### src/rtl/ltc2333_scan_sequencer.sv
// Scan scheduler for the LTC2333 write engine: walks a channel/SoftSpan table and issues one
// conversion request per entry over valid/ready, back-to-back or paced by a period counter.
module ltc2333_scan_sequencer #(
  parameter int N_CH  = 8,
  parameter int CNT_W = 32,
  localparam int IDX_W = $clog2(N_CH),
  localparam int LEN_W = IDX_W + 1
) (
  input  logic             clk,
  input  logic             aresetn,
  input  logic             enable,
  input  logic             start,
  input  logic             stop,
  input  logic             periodic,
  input  logic [CNT_W-1:0] period,
  input  logic [15:0]      n_scans,
  input  logic [LEN_W-1:0] seq_len,
  input  logic             tbl_we,
  input  logic [IDX_W-1:0] tbl_addr,
  input  logic [5:0]       tbl_wdata,
  output logic             conv_valid,
  input  logic             conv_ready,
  output logic [7:0]       conv_cfg,
  output logic [IDX_W-1:0] conv_idx,
  output logic             conv_first,
  output logic             busy,
  output logic [15:0]      scan_count,
  output logic             overrun
);

  typedef enum logic [1:0] {
    S_IDLE,
    S_ISSUE,
    S_WAIT_TICK
  } state_t;

  localparam logic [LEN_W-1:0] MAX_LEN = LEN_W'(N_CH);

  state_t           r_state;
  state_t           w_state_nxt;
  logic [5:0]       r_tbl [N_CH];
  logic [IDX_W-1:0] r_idx;
  logic [LEN_W-1:0] r_len;
  logic [15:0]      r_n_scans;
  logic             r_periodic;
  logic [CNT_W-1:0] r_period_m1;
  logic [CNT_W-1:0] r_cnt;
  logic [15:0]      r_scan_count;
  logic             r_overrun;
  logic             r_stop_pending;
  logic [7:0]       r_cfg;
  logic             r_first;

  logic [LEN_W-1:0] w_len_clamped;
  logic [CNT_W-1:0] w_period_m1;
  logic             w_hs;
  logic             w_last;
  logic             w_stop_req;
  logic             w_stop_eff;
  logic             w_quota_done;
  logic             w_tick;
  logic             w_start_acc;
  logic             w_scan_done;
  logic             w_load;
  logic [IDX_W-1:0] w_load_idx;

  always_comb begin
    if (seq_len == '0)          w_len_clamped = LEN_W'(1);
    else if (seq_len > MAX_LEN) w_len_clamped = MAX_LEN;
    else                        w_len_clamped = seq_len;
  end

  assign w_period_m1  = (period < CNT_W'(2)) ? CNT_W'(1) : period - CNT_W'(1);
  assign w_hs         = (r_state == S_ISSUE) && conv_ready;
  assign w_last       = (LEN_W'(r_idx) == r_len - LEN_W'(1));
  assign w_stop_req   = stop || !enable;
  assign w_stop_eff   = w_stop_req || r_stop_pending;
  assign w_quota_done = (r_n_scans != 16'd0) &&
                        (({1'b0, r_scan_count} + 17'd1) == {1'b0, r_n_scans});
  assign w_tick       = (r_state != S_IDLE) && (r_cnt == '0);

  // NOTE: every signal written here gets a default first, so no path can infer a latch.
  always_comb begin
    w_state_nxt = r_state;
    w_start_acc = 1'b0;
    w_scan_done = 1'b0;
    w_load      = 1'b0;
    w_load_idx  = '0;
    case (r_state)
      S_IDLE: begin
        if (start && enable && !stop) begin
          w_state_nxt = S_ISSUE;
          w_start_acc = 1'b1;
          w_load      = 1'b1;
        end
      end
      S_ISSUE: begin
        if (w_hs) begin
          if (w_last) begin
            w_scan_done = 1'b1;
            if (w_stop_eff || w_quota_done) begin
              w_state_nxt = S_IDLE;
            end else if (!r_periodic) begin
              w_load = 1'b1;
            end else begin
              w_state_nxt = S_WAIT_TICK;
            end
          end else if (w_stop_eff) begin
            w_state_nxt = S_IDLE;
          end else begin
            w_load     = 1'b1;
            w_load_idx = r_idx + IDX_W'(1);
          end
        end
      end
      S_WAIT_TICK: begin
        if (w_stop_req) begin
          w_state_nxt = S_IDLE;
        end else if (w_tick) begin
          w_state_nxt = S_ISSUE;
          w_load      = 1'b1;
        end
      end
      default: w_state_nxt = S_IDLE;
    endcase
  end

  // NOTE: sequential state uses non-blocking assignments so all registers update from pre-edge values.
  always_ff @(posedge clk or negedge aresetn) begin
    if (!aresetn) r_state <= S_IDLE;
    else          r_state <= w_state_nxt;
  end

  // NOTE: the table is small and must read back as zero after reset, so it is built from resettable flops.
  always_ff @(posedge clk or negedge aresetn) begin
    if (!aresetn) begin
      for (int i = 0; i < N_CH; i++) r_tbl[i] <= 6'h00;
    end else if (tbl_we) begin
      r_tbl[tbl_addr] <= tbl_wdata;
    end
  end

  always_ff @(posedge clk or negedge aresetn) begin
    if (!aresetn) begin
      r_idx          <= '0;
      r_len          <= LEN_W'(1);
      r_n_scans      <= '0;
      r_periodic     <= 1'b0;
      r_period_m1    <= CNT_W'(1);
      r_cnt          <= '0;
      r_scan_count   <= '0;
      r_overrun      <= 1'b0;
      r_stop_pending <= 1'b0;
      r_cfg          <= '0;
      r_first        <= 1'b0;
    end else begin
      if (w_start_acc) begin
        r_len       <= w_len_clamped;
        r_n_scans   <= n_scans;
        r_periodic  <= periodic;
        r_period_m1 <= w_period_m1;
      end

      // Load reads the table before any same-cycle write lands, so the old entry is issued.
      if (w_load) begin
        r_idx   <= w_load_idx;
        r_cfg   <= {2'b10, r_tbl[w_load_idx]};
        r_first <= (w_load_idx == '0);
      end else if (w_scan_done) begin
        r_idx <= '0;
      end

      if (w_start_acc) begin
        r_cnt <= w_period_m1;
      end else if (r_state != S_IDLE) begin
        r_cnt <= (r_cnt == '0) ? r_period_m1 : r_cnt - CNT_W'(1);
      end

      if (w_start_acc) begin
        r_scan_count <= '0;
      end else if (w_scan_done && (r_scan_count != 16'hFFFF)) begin
        r_scan_count <= r_scan_count + 16'd1;
      end

      // A tick that lands while a periodic scan is still issuing is lost and flagged.
      if (w_start_acc) begin
        r_overrun <= 1'b0;
      end else if ((r_state == S_ISSUE) && r_periodic && w_tick) begin
        r_overrun <= 1'b1;
      end

      r_stop_pending <= (r_state == S_ISSUE) && (w_state_nxt == S_ISSUE) && w_stop_eff;
    end
  end

  assign conv_valid = (r_state == S_ISSUE);
  assign busy       = (r_state != S_IDLE);
  assign conv_cfg   = r_cfg;
  assign conv_idx   = r_idx;
  assign conv_first = r_first;
  assign scan_count = r_scan_count;
  assign overrun    = r_overrun;

endmodule
### config.mk
export PLATFORM = asap7
export DESIGN_NAME = ltc2333_scan_sequencer
export DESIGN_NICKNAME = d
export VERILOG_FILES = /design/src/rtl/ltc2333_scan_sequencer.sv
export SDC_FILE = /design/constraint.sdc
export NUM_CORES = 1
export LEC_CHECK = 0
export ABC_AREA = 1
export BUFFER_PORTS_ARGS = -buffer_cell BUFx2_ASAP7_75t_R
export CAP_MARGIN = 20
export CORE_ASPECT_RATIO = 1.2
export CORE_MARGIN = 3
export CORE_UTILIZATION = 50
export CORNER = BC
export DETAILED_ROUTE_END_ITERATION = 8
export HOLD_SLACK_MARGIN = 12.0
export PLACE_DENSITY = 0.71
export SETUP_SLACK_MARGIN = 10.0
export SYNTH_ARGS = -nofsm -noshare
export SYNTH_HDL_FRONTEND = slang
export SYNTH_SLANG_ARGS = --single-unit
### constraint.sdc
# times in ps, capacitances in fF
create_clock -name clk -period 450 [get_ports clk]
set_input_delay 90 -clock clk [delete_from_list [all_inputs] [get_ports clk]]
set_output_delay 90 -clock clk [all_outputs]
set_load 0.5 [all_outputs]
After elaboration in Yosys (flattened, before gate mapping)
Index checks and enable logic that the tools add are counted.
{"block": "totals", "ff_bits": 164, "word_cells": 109, "in_bits": 69}
{"block": "classes", "bitwise": 2, "reduce_logical": 26, "addsub": 6, "muxes": 44, "eq_ne": 6, "order_cmp": 5}
{"op": "2-to-1 mux 32 bit", "count": 4}
{"op": "subtractor 32 x 1 -> 32 bit (second input constant)", "count": 2}
{"op": "bitwise mux 48 bit", "count": 1}
{"op": "logical NOT 32 bit", "count": 1}
{"op": "less-than comparator 32 x 2 -> 1 bit (second input constant)", "count": 1}
{"op": "2-to-1 mux 16 bit", "count": 2}
{"op": "binary-select mux 6 bit (select 3 bit)", "count": 1}
{"op": "demux 6 bit (select 3 bit)", "count": 1}
{"op": "2-to-1 mux 3 bit", "count": 6}
{"op": "2-to-1 mux 6 bit", "count": 3}
{"op": "adder 16 x 1 -> 17 bit (second input constant)", "count": 1}
{"op": "== test 17 x 16 -> 1 bit", "count": 1}
{"op": "adder 16 x 1 -> 16 bit (second input constant)", "count": 1}
{"op": "2-to-1 mux 2 bit", "count": 8}
{"op": "inequality test 16 bit (second input constant)", "count": 1}
{"op": "nonzero test 16 bit", "count": 1}
{"op": "2-to-1 mux 1 bit", "count": 14}
{"op": "logical AND 1 bit", "count": 11}
{"op": "nonzero test 2 bit", "count": 5}
{"op": "greater-or-equal comparator 4 bit (second input constant)", "count": 2}
{"op": "2-to-1 mux 4 bit", "count": 2}
{"op": "NOT 3 -> 4 bit", "count": 2}
{"op": "case mux 2 bit (3 select lines)", "count": 1}
{"op": "== test 2 x 1 -> 1 bit (second input constant)", "count": 2}
{"op": "12 further kinds", "count": 15}

Logic depth before layout (Yosys ltp)
{"block": "logic_depth", "word_depth": 11, "mapped_depth": 16, "mapped_depth_nobuf": 14}

Least setup slack after synthesis
Ideal clock, no wire load.
{"block": "synth_path", "path_type": "input port to flip-flop", "from": "in period[1]", "to": "reg r_cnt[14]", "arrival_ps": 300.1, "stages": 12, "path_slack_ps": 135.3, "required_ps": 435.4, "path_cell_list": "NOR2x1 NAND2x1 NOR2x1 AND2x2 NAND2x1 NOR2x1 AND2x2 NAND2x1 NOR2x1 XOR2x2 AO21x1 OA21x2"}
{"block": "synth_between", "elab_chain_len": 3}
{"item": "from (decl)", "line_no": "15", "text": "input logic [CNT_W-1:0] period,"}
{"item": "subtractor 32 x 1 -> 32 bit or less-than comparator 32 x 2 -> 1 bit (tied branches)", "line_no": "73", "text": "assign w_period_m1 = (period < CNT_W'(2)) ? CNT_W'(1) : period - CNT_W'(1);"}
{"item": "2-to-1 mux 32 bit (*)", "line_no": "73"}
{"item": "2-to-1 mux 32 bit (*)", "line_no": "173", "text": "if (w_start_acc) begin"}
{"item": "to (signal assigned)", "line_no": "174", "text": "r_cnt <= w_period_m1;"}
{"item": "to (signal assigned)", "line_no": "176", "text": "r_cnt <= (r_cnt == '0) ? r_period_m1 : r_cnt - CNT_W'(1);"}
{"item": "to (decl)", "line_no": "47", "text": "logic [CNT_W-1:0] r_cnt;"}
Mark *: on every way between the ends. The rest lies on a longest branch, timed or not.
A chain may end at the register's enable or synchronous reset.

Final worst setup path
{"block": "layout_path", "from": "reg r_cnt[0]", "to": "reg r_cnt[14]"}
{"block": "layout_between", "elab_chain_len": 4}
{"item": "subtractor 32 x 1 -> 32 bit or logical NOT 32 bit (tied branches)", "line_no": "176"}
{"item": "2-to-1 mux 32 bit (*)", "line_no": "176"}
{"item": "2-to-1 mux 32 bit (*)", "line_no": "175", "text": "end else if (r_state != S_IDLE) begin"}
{"item": "2-to-1 mux 32 bit (*)", "line_no": "173"}
Mark *: on every way between the ends. The rest lies on a longest branch, timed or not. The select of a mux whose other input is x is not followed.

==> results.sh <==
export IMPL_criticalPathCategory="flop to flop"
export IMPL_synthAdderAreaFrac_pct=0
export IMPL_grt_pass1_wl_mm=4.84
export IMPL_fin_util_pct=57.7
export IMPL_hp_class="input port to async pin"
export IMPL_cp_max_fo=36
export IMPL_timing_final_crit_share_pct=83.7
export IMPL_slew_headroom_pct=43.6
export IMPL_antennaDiodeCount=0
export IMPL_io_buffers=98
export IMPL_r2r_slack_ps=73
export IMPL_numCtsBuffers=17
export IMPL_syn_area_sq_um=153
export IMPL_cap_violations=0
export IMPL_p_per_area_nw_per_um2=11500
export IMPL_synth_comb_area_leader="simple AND/OR/NAND/NOR gates"
export IMPL_fmax_ghz=2.66
export IMPL_root_buffer="BUFx4"
export IMPL_wirelength_m2_mm=1.15
export IMPL_status="finished, final reports clean"
export IMPL_synth_seq_cells=164
export IMPL_reg2reg_to="r_cnt[14]"
export IMPL_insertion_delay_ps=63
export IMPL_timing_final_max_slew_violations=0
export IMPL_ys_seq_area_share_pct=40.7
export IMPL_drtIter0Drc=150
export IMPL_final_min_clock_period_ps=377
export IMPL_core_area_sq_um=300
export IMPL_tritoncts="built"
export IMPL_fin_total_pwr_mw=1.99
export IMPL_postCtsResizedCells=0
export IMPL_ant_nets=0
export IMPL_ir_drop_uv=4100
export IMPL_die_w_microns=22.0
export IMPL_fill_cells=1634
export IMPL_grt_m2_usage_pct=15.0
export IMPL_final_cell_mix="179 x NOR2x1, 164 x DFFASRHQNx1, 164 x TIEHIx1, 149 x INVx1, 106 x AO21x1"
export IMPL_clk_pin_slew_ps=12
export IMPL_wire_per_inst_microns=1.97
export IMPL_top_usage_layer="M2"
export IMPL_cts_sinks=164
export IMPL_grt_max_degree=63
export IMPL_grt_m3_usage_pct=13.4
export IMPL_critPathCaptureType="flop"
export IMPL_cts_buffer_depth=2
export IMPL_whs_ps=31.8
export IMPL_rsz0062_at_grt="false"
export IMPL_die_y_microns=25.1
export IMPL_worstPathRequired_ps=498
export IMPL_fin_tns_setup_ps=0
export IMPL_wl_mm=3.03
export IMPL_clock_skew_ps=4.54
export IMPL_track_usage_pct=6.62
export IMPL_row_count=70
export IMPL_gp_congestion=0.536
export IMPL_synth_xor_area_share_pct=3.91
export IMPL_yosys_warnings=1
export IMPL_route_m4_wl_microns=256
export IMPL_grt_pass1_vias=9472
export IMPL_ys_flop_type="DFFASRHQNx1"
export IMPL_syn_inst=1141
export IMPL_io_pins=100
export IMPL_cts_htree_levels=4
export IMPL_dieArea_sq_um=552
export IMPL_syn2layout_area_growth_pct=13.5
export IMPL_ff2ff_path_depth=12
export IMPL_drive_above_1_share_pct=22.4
export IMPL_grt_overflow_total=0
export IMPL_drt_vias_per_instance=6.64
export IMPL_fin_nets=1454
export IMPL_hold_violations=0
export IMPL_drt_pass1_iterations=4
export IMPL_vias=10200
export IMPL_async_flop_share_pct=100
export IMPL_layout_commonest_cell="NOR2x1"
export IMPL_crit_arrival_ps=424
export IMPL_worst_pin_slew_ps=180
export IMPL_avgSynthCellArea_sq_um=0.134
export IMPL_initial_utilization_pct=50.9
export IMPL_synth_compound_area_share_pct=23.3
export IMPL_grtUsagem4_pct=1.72
export IMPL_r2r_start="r_cnt[0]"
export IMPL_synth_cell_types=40
export IMPL_dpl_hpwl_mm=2.30
export IMPL_start_kind="flop"
export IMPL_cellLeakagePower_nw=85.8
export IMPL_drcViolationCount=0
export IMPL_wl_m3_mm=1.52
export IMPL_hold_buffers=0
export IMPL_setup_violations=0
export IMPL_postCtsSetupBuffers=0
export IMPL_synth_simple_gate_area_share_pct=24.7
## where the power goes
group | switching, mW | internal, mW | total (mW)
Sequential | 0.141 | 0.674 | 0.815
Combinational | 0.331 | 0.353 | 0.684
Clock | 0.211 | 0.281 | 0.492
Total | 0.684 | 1.31 | 1.99
## kinds of logic (layout without fill, tap and decap cells)
family	Yosys count	count (layout)
flops	164	164
other cells	2	165
buf+inv	206	300
simple gates	405	405
compound gates	327	327
xor+xnor	37	37
## final cells by class
class	count	area, sq um	share of cell area, %
multi-input combinational	769	79.2	45.7
tie	165	7.22	4.17
clock inverter	6	0.510	0.295
clock buffer	26	4.55	2.63
tap	140	4.08	2.36
inverter	157	7.00	4.04
timing repair buffer	111	8.47	4.89
sequential	164	62.2	35.9
## per-layer routing
metal  part of all wire (%)  vias to the layer above
M3                       50                      488
M7                        0                        -
M1                        -                     4000
M5                      3.4                        0
M2                       38                     5632
M6                        0                        0
M4                      8.4                       86
## cell usage after synthesis, types with 5 or more instances
cell type / n / area share, %
NOR2x1: 179 / 10
AND3x1: 22 / 1.3
INVx1: 151 / 4.3
NOR2x2: 7 / 0.67
XNOR2x2: 15 / 1.6
OAI21x1: 62 / 4.7
AOI22x1: 20 / 1.9
XOR2x2: 20 / 2.1
AOI21x1: 67 / 5.1
OA21x2: 37 / 2.5
AO22x1: 12 / 1.0
BUFx3: 6 / 0.34
AND2x2: 50 / 2.9
NOR3x1: 5 / 0.53
AO21x1: 106 / 6.1
INVx2: 5 / 0.19
NAND3x1: 9 / 0.95
AO32x1: 17 / 1.3
BUFx2: 35 / 1.7
OR2x2: 22 / 1.3
DFFASRHQNx1: 164 / 41
NAND2x2: 7 / 0.67
NAND2x1: 93 / 5.3
## worst max-delay path by stage
stage,start,end,slack (ps)
floorplan,period[1],r_cnt[14],135
global placement,r_cnt[0],r_cnt[7],93
detailed placement,r_cnt[0],r_cnt[7],88
CTS,r_cnt[0],r_cnt[1],83
global route,r_cnt[0],conv_idx[0],66
finish,r_cnt[0],r_cnt[14],73
## metrics by stage
stage | cells | setup slack (ps) | instance area, sq um
floorplan | 1304 | 135 | 160
global placement | 1506 | 93.1 | 168
detailed placement | 1506 | 88.3 | 168
CTS | 1538 | 83.2 | 173
global route | 1538 | 66.5 | 173
finish | 1538 | 73.4 | 173
## sequential cells by signal, summed over array words and instances (netlist names)
register,flops
r_cnt,32
conv_idx,3
r_len,4
scan_count,16
conv_first,1
overrun,1
r_stop_pending,1
r_tbl,48
r_n_scans,16
conv_cfg,7
r_state,2
r_period_m1,32
r_periodic,1
## critical path, cell delays in order (launching register included)
cell	delay, ps
DFFASRHQNx1	52
NAND2x2	22
NOR2x2	19
NAND2x2	21
NOR2x2	19
NAND3x2	18
NOR3x1	23
AND4x2	22
NAND3x1	47
BUFx6f	32
OAI21x1	21
AOI21x1	10
OA21x2	20
Note: power is estimated with default switching activity, not from simulation.
